### src/rtl/reg_bank_ab_pkg.sv
// Shared constants for the multicycle MIPS datapath: register numbering,
// stack-pointer reset value and default datapath widths.
package reg_bank_ab_pkg;

   localparam int DEF_DATA_W     = 32;
   localparam int DEF_ADDR_W     = 5;
   localparam int REG_ZERO       = 0;
   localparam int REG_SP         = 29;
   localparam int SP_RESET_VALUE = 227;

endpackage

### src/rtl/reg_bank_ab_reg_ld.sv
// Loadable register with asynchronous clear; used for the A and B operand latches.
module reg_ld
   import reg_bank_ab_pkg::*;
#(
   parameter int DATA_W = DEF_DATA_W
) (
   input  logic              clk,
   input  logic              reset,
   input  logic              ld,
   input  logic [DATA_W-1:0] d,
   output logic [DATA_W-1:0] q
);

   logic [DATA_W-1:0] q_d;
   logic [DATA_W-1:0] q_q;

   // Next value: take the input when loading, otherwise hold.
   always_comb begin
      q_d = q_q;
      if (ld) begin
         q_d = d;
      end
   end

   // State register, cleared immediately on reset.
   always_ff @(posedge clk or posedge reset) begin
      if (reset) begin
         q_q <= '0;
      end else begin
         q_q <= q_d;
      end
   end

   assign q = q_q;

endmodule

### src/rtl/reg_bank_ab.sv
// General register file (32 x DATA_W) with two combinational read ports,
// optional write-to-read forwarding, and the A/B operand latches.
module reg_bank_ab
   import reg_bank_ab_pkg::*;
#(
   parameter int DATA_W   = DEF_DATA_W,
   parameter int ADDR_W   = DEF_ADDR_W,
   parameter int SP_RESET = SP_RESET_VALUE,
   parameter int BYPASS   = 1
) (
   input  logic              clk,
   input  logic              reset,
   input  logic              reg_write,
   input  logic [ADDR_W-1:0] write_reg,
   input  logic [DATA_W-1:0] write_data,
   input  logic [ADDR_W-1:0] read_reg1,
   input  logic [ADDR_W-1:0] read_reg2,
   input  logic              a_write,
   input  logic              b_write,
   output logic [DATA_W-1:0] read_data1,
   output logic [DATA_W-1:0] read_data2,
   output logic [DATA_W-1:0] a_out,
   output logic [DATA_W-1:0] b_out,
   output logic              zero_write
);

   localparam int DEPTH = 1 << ADDR_W;

   logic [DATA_W-1:0] regs_q [DEPTH];
   logic [DATA_W-1:0] regs_d [DEPTH];
   logic              zero_write_q;
   logic              zero_write_d;
   logic              wr_zero;

   assign wr_zero = (write_reg == ADDR_W'(REG_ZERO));

   // Array update: $0 is hard-wired, so writes addressed to it are dropped
   // and flagged instead.
   always_comb begin
      regs_d       = regs_q;
      zero_write_d = 1'b0;
      if (reg_write) begin
         if (wr_zero) begin
            zero_write_d = 1'b1;
         end else begin
            regs_d[write_reg] = write_data;
         end
      end
   end

   // Register array and $0-write flag; reset loads $sp with its start value.
   always_ff @(posedge clk or posedge reset) begin
      if (reset) begin
         for (int i = 0; i < DEPTH; i++) begin
            regs_q[i] <= (i == REG_SP) ? DATA_W'(SP_RESET) : '0;
         end
         zero_write_q <= 1'b0;
      end else begin
         regs_q       <= regs_d;
         zero_write_q <= zero_write_d;
      end
   end

   // Read ports: $0 reads as zero; a write in flight to the same register
   // is forwarded so the A/B latches can capture it at the same edge.
   always_comb begin
      read_data1 = regs_q[read_reg1];
      read_data2 = regs_q[read_reg2];
      if (read_reg1 == ADDR_W'(REG_ZERO)) begin
         read_data1 = '0;
      end else if ((BYPASS != 0) && reg_write && (write_reg == read_reg1)) begin
         read_data1 = write_data;
      end
      if (read_reg2 == ADDR_W'(REG_ZERO)) begin
         read_data2 = '0;
      end else if ((BYPASS != 0) && reg_write && (write_reg == read_reg2)) begin
         read_data2 = write_data;
      end
   end

   assign zero_write = zero_write_q;

   reg_ld #(.DATA_W(DATA_W)) u_a_latch (
      .clk   (clk),
      .reset (reset),
      .ld    (a_write),
      .d     (read_data1),
      .q     (a_out)
   );

   reg_ld #(.DATA_W(DATA_W)) u_b_latch (
      .clk   (clk),
      .reset (reset),
      .ld    (b_write),
      .d     (read_data2),
      .q     (b_out)
   );

endmodule

### config.mk
export PLATFORM = asap7
export DESIGN_NAME = reg_bank_ab
export DESIGN_NICKNAME = d
export VERILOG_FILES = /design/src/rtl/reg_bank_ab_pkg.sv /design/src/rtl/reg_bank_ab_reg_ld.sv /design/src/rtl/reg_bank_ab.sv
export SDC_FILE = /design/constraint.sdc
export NUM_CORES = 2
export LEC_CHECK = 0
export ABC_AREA = 1
export BUFFER_PORTS_ARGS = -buffer_cell BUFx2_ASAP7_75t_R
export CAP_MARGIN = 20
export CORE_ASPECT_RATIO = 0.8
export CORE_MARGIN = 1
export CORE_UTILIZATION = 40
export CORNER = TC
export CTS_BUF_LIST = BUFx16f_ASAP7_75t_R
export CTS_CLUSTER_DIAMETER = 50
export DETAILED_ROUTE_END_ITERATION = 8
export PLACE_DENSITY = 0.68
export SETUP_SLACK_MARGIN = 10.0
export SYNTH_ARGS = -nofsm -noshare
export SYNTH_HDL_FRONTEND = slang
export SYNTH_SLANG_ARGS = --single-unit
### constraint.sdc
# times in ps, capacitances in fF
create_clock -name clk -period 5710 [get_ports clk]
set_input_delay 0 -clock clk [delete_from_list [all_inputs] [get_ports clk]]
set_output_delay 0 -clock clk [all_outputs]
set_load 0.5 [all_outputs]
### Word level (Yosys, flattened, before mapping)

Cells that the tools add are included.
W data, S select, Z words.

| storage, ports and cells | value |
|---|---|
| register bits | 1089 |
| latch bits | 0 |
| bits in writable memories | 0 |
| memory bits (read-only) | 0 |
| bits of input ports | 52 |
| output and inout bits | 129 |
| logic and storage cells | 67 |
| memories kept | 0 |

| cells by class | value |
|---|---|
| add/subtract/negate cells | 0 |
| multiply operators | 0 |
| divide/modulo/power cells | 0 |
| order comparisons | 4 |
| equality and inequality tests | 2 |
| shift-type cells | 0 |
| mux-type cells | 15 |
| bitwise gates (word level) | 4 |
| reduce and logical (&&, ||, !) cells | 7 |

Operators with widths:

| kind | number |
|---|---|
| $bwmux W1024 | 1 |
| $bmux W32 S5 | 2 |
| $mux W32 | 9 |
| $demux W32 S5 | 1 |
| $ge A6 B6 Y1 const B | 3 |
| $not A5 Y6 | 3 |
| $logic_not A5 Y1 | 3 |
| $eq A5 B5 Y1 | 2 |
| $lt A6 B1 Y1 const B | 1 |
| $logic_and A1 B1 Y1 | 3 |
| $mux W1 | 2 |
| $reduce_and A2 Y1 | 1 |
| $not A1 Y1 | 1 |

### Logic depth before layout (Yosys ltp)

| logic depth | value |
|---|---|
| depth after elaboration | 6 |
| depth in mapped cells | 12 |
| depth with buffers taken out | 10 |

### Cells and area by module

From an unflattened synthesis, not the netlist that was laid out.

| second synthesis, totals | value |
|---|---|
| cells, all modules | 8046 |
| area, all modules | 1054.819 um^2 |

Modules (own cells, without submodules):

| module | instances | cells an instance | area each (um^2) | sequential area each (um^2) |
|---|---|---|---|---|
| reg_bank_ab | 1 | 7772 | 1011.079 | 376.426 |
| reg_ld | 2 | 137 | 21.870 | 12.131 |

### Worst setup path before layout

No wires, ideal clock.

| timing | value |
|---|---|
| path type | input to register |
| start | input port read_reg2[2] |
| end | register u_b_latch.q_q[1] (netlist: u_b_latch.q[1]) |
| setup time | 25.5 ps |
| arrival time | 201.8 ps |
| data required time | 5684.5 ps |
| path slack | 5482.7 ps |
| cell stages on the path | 11 |
| path buffers | 3 |
| path through | BUFx3 > INVx1 > BUFx3 > BUFx3 > AOI21x1 > OAI21x1 > OAI21x1 > OAI21x1 > OAI21x1 > OAI21x1 > AOI21x1 |

| between the ends | value |
|---|---|
| cells in the longest elaborated chain, start to end | 6 |
| elaborated cells on any way between the ends | 9 |
| classes of those cells | 1 x eq/ne; 5 x mux; 1 x bitwise; 2 x reduce/logical |

Ends and longest elaborated chain:

| element | RTL line | RTL |
|---|---|---|
| start: declaration | reg_bank_ab.sv:17 | `input logic [ADDR_W-1:0] read_reg2,` |
| $not A5 Y6 (not written as such) | reg_bank_ab.sv:68 | `read_data2 = regs_q[read_reg2];` |
| $bmux W32 S5 | reg_bank_ab.sv:68 |  |
| $mux W32 (not written as such) (2 in a row) | reg_bank_ab.sv:68 |  |
| $mux W32 | reg_bank_ab.sv:76 | `end else if ((BYPASS != 0) && reg_write && (write_reg == read_reg2)) begin` |
| $mux W32 (*) | reg_bank_ab.sv:74 | `if (read_reg2 == ADDR_W'(REG_ZERO)) begin` |
| end signal: assignment | reg_bank_ab_reg_ld.sv:30 | `q_q <= q_d;` |
| end: declaration | reg_bank_ab_reg_ld.sv:15 | `logic [DATA_W-1:0] q_q;` |

Mark *: on every way between the ends. The rest lies on a longest branch, timed or not. The select of a mux whose other input is x is not followed.
A chain may end at the register's enable or synchronous reset.

### Final worst setup path

| timing | value |
|---|---|
| start | input port read_reg2[0] |
| end | output port read_data2[6] |

| between the ends | value |
|---|---|
| cells in the longest elaborated chain, start to end | 6 |
| elaborated cells on any way between the ends | 9 |
| classes of those cells | 1 x eq/ne; 5 x mux; 1 x bitwise; 2 x reduce/logical |

Ends and longest elaborated chain:

| element | RTL line | RTL |
|---|---|---|
| $not A5 Y6 (not written as such) | reg_bank_ab.sv:68 |  |
| $bmux W32 S5 | reg_bank_ab.sv:68 |  |
| $mux W32 (not written as such) (2 in a row) | reg_bank_ab.sv:68 |  |
| $mux W32 | reg_bank_ab.sv:76 |  |
| $mux W32 (*) | reg_bank_ab.sv:74 |  |
| end: declaration | reg_bank_ab.sv:21 | `output logic [DATA_W-1:0] read_data2,` |

Marks and branches as above.

==> results.cfg <==
[final_layout]
diodes = 0
drive_above_1_share_pct = 15.7
final_cell_mix = 1256 x AO21x1, 1057 x DFFASRHQNx1, 1057 x TIEHIx1, 1009 x NOR2x1, 842 x INVx1
layout_commonest_cell = AO21x1
fin_nets = 9015
syn_to_final_growth_pct = 6.81

[timing]
fmax_mhz = 1590
slew_violations = 138
setup_viol = 0
rsz0062_at_grt = false
worst_slew_margin_rel_pct = -48.0
worstMarginPinSlew_ps = 474
setup_tns_ps = 0
final-hold-violation-count = 0
finalCriticalPeriod_ps = 630
finalCritPeriodShare_pct = 11.0
skew_ps = 12.2

[worst_setup_path]
path_max_fanout = 73
arrival_ps = 630
cp.required_ps = 5710
cp-start-kind = input port
worst_setup_path_end_kind = output pin
crit_type = in2out

[grt]
grt_pass1_wl_um = 47000
grt_max_degree = 153
track_usage_pct = 14.0
first_global_vias = 69618
globalRouteOverflowTotal = 0

[logic_synthesis]
synth-seq-cells = 1057
synthFlopType = DFFASRHQNx1
ys_types = 33
syn_avg_cell_area_um2 = 0.129
syn_inst = 8056
synth.yosys.seq_area_share_pct = 38.5
syn_area_um2 = 1040
async_reset_ff_share_pct = 100
ys_warn_count = 1

[drt]
wire_per_inst_um = 3.55
drc = 0
ant_nets = 0
drt_pass1_iterations = 4
vias = 83140
drt_iter0_markers = 2024
routed_wl_um = 33800
vias_per_cell = 8.74

[floorplan]
dieArea_um2 = 2810
initial_utilization_pct = 40.2
coreArea_um2 = 2580
chipWidth_um = 59.0
ios = 181
rows = 168
die_height_um = 47.6

[flow_run]
max_cap_violations = 0

[power]
power.share.combinational_pct = 32.4
p_int_uw = 392
switchingPower_uw = 229
leakagePower_nw = 726
p_per_area_nw_per_um2 = 559
ir_worst_vdd_uv = 383
finalPower_uw = 621
p_sw_share_pct = 36.8
p_clk_share_pct = 25.0
p_seq_share_pct = 42.6

[clock_tree]
clock_latency_ps = 103
cts.htree.levels = 2
clk_pin_slew_ps = 18
cts_setup_buffers = 0
clockBufferDepth = 3
numCtsBuffers = 55
clock_sinks = 1057
cts_tree = done
hold_buffers = 191
clockRootBuffer = BUFx16f

[min_path]
hp-class = in2reg

[placement]
portBuffers = 180
gp_congestion = 0.588
dpl.hpwl_um = 18800

[outcome]
status = complete, but fails checks
violations = slew limit
-- state kept, by name, summed over array words and instances (netlist names) --
name         count
zero_write       1
u_a_latch.q     32
regs_q         992
u_b_latch.q     32
-- critical path, stage by stage --
cell and delay [ps]:
BUFx8 36, BUFx3 99, XNOR2x2 54, AND3x1 22, NAND2x2 48, BUFx3 71, INVx1 45, NAND2x1 28
OAI21x1 20, NAND2x1 28, INVx1 15, BUFx2 22
-- through the flow --
stage / instance area (um^2) / cells / setup slack (ps) / hold slack [ps] / utilization, %
floorplan: 1090 / 9112 / 1702 / 10.7 / -
global placement: 1070 / 9216 / 5135 / 24.8 / 41.5
detailed placement: 1070 / 9216 / 5138 / 23.7 / 41.5
CTS: 1110 / 9509 / 5136 / 0.139 / 42.9
global route: 1110 / 9514 / 5079 / 11.0 / 43.0
finish: 1110 / 9514 / 5080 / 11.2 / 43.0
-- power groups by stage --
stage | Combinational, mW | Clock [mW] | Sequential, mW
floorplan | 0.168 | 0 | 0.275
global placement | 0.191 | 0 | 0.268
detailed placement | 0.193 | 0 | 0.269
CTS | 0.198 | 0.154 | 0.265
global route | 0.209 | 0.160 | 0.267
finish | 0.201 | 0.155 | 0.265
-- cell type report --
class | count | area [um^2]
Fill cell | 12661 | 1470
Multi-Input combinational cell | 5435 | 545
Sequential cell | 1057 | 401
Tie cell | 1057 | 46.2
Timing Repair Buffer | 507 | 43.9
Inverter | 850 | 38.0
Clock buffer | 57 | 18.3
Tap cell | 506 | 14.8
Clock inverter | 45 | 3.34
-- Yosys cell counts (all sizes together) (26+ instances only) --
cell type / instances / share of area (%)
AND2: 109 / 0.92
AND3: 26 / 0.22
AO21: 1256 / 11
AOI21: 490 / 5.5
AOI211: 132 / 2.2
AOI22: 28 / 0.39
BUF: 713 / 5.4
DFFASRHQN: 1057 / 39
INV: 850 / 3.6
NAND2: 868 / 7.5
NAND3: 84 / 1.3
NOR2: 1010 / 8.5
NOR3: 32 / 0.49
OA21: 642 / 6.3
OAI21: 658 / 7.4
OR3: 49 / 0.41
-- path summary, 6_finish.rpt --
check / end / slack (ps) / depth (start not counted) / startpoint
max: read_data2[6] / 5080 / 12 / read_reg2[0]
min: u_a_latch.q[9] / 11 / 6 / a_write
min in group asynchronous: u_b_latch.q[27] / 29 / 8 / reset
min reg2reg: u_a_latch.q[16] / 67 / 3 / u_a_latch.q[16]
max reg2reg: u_a_latch.q[17] / 5430 / 8 / regs_q[529]
max in group asynchronous: regs_q[150] / 5328 / 10 / reset
-- per-layer routing --
layer | global-route usage [%] | routed length [um] | part of all wire, % | up-vias
M2 | 33.6 | 10600 | 31 | 46564
M7 | 0 | 0 | 0 | -
M6 | 0.105 | 33 | 0.098 | 0
M3 | 27.4 | 15800 | 47 | 8854
M4 | 5.27 | 6540 | 19 | 649
M5 | 2.14 | 819 | 2.4 | 16
M1 | - | - | - | 27057
-- cell families after synthesis --
family          Yosys count  synth area share (%)
compound gates         3239                  32.9
buf+inv                1563                  9.01
simple gates           2186                  19.4
xor+xnor                 10                 0.154
flops                  1057                  38.5
other cells               1               0.00421
Power figures use the tool's default switching activity.
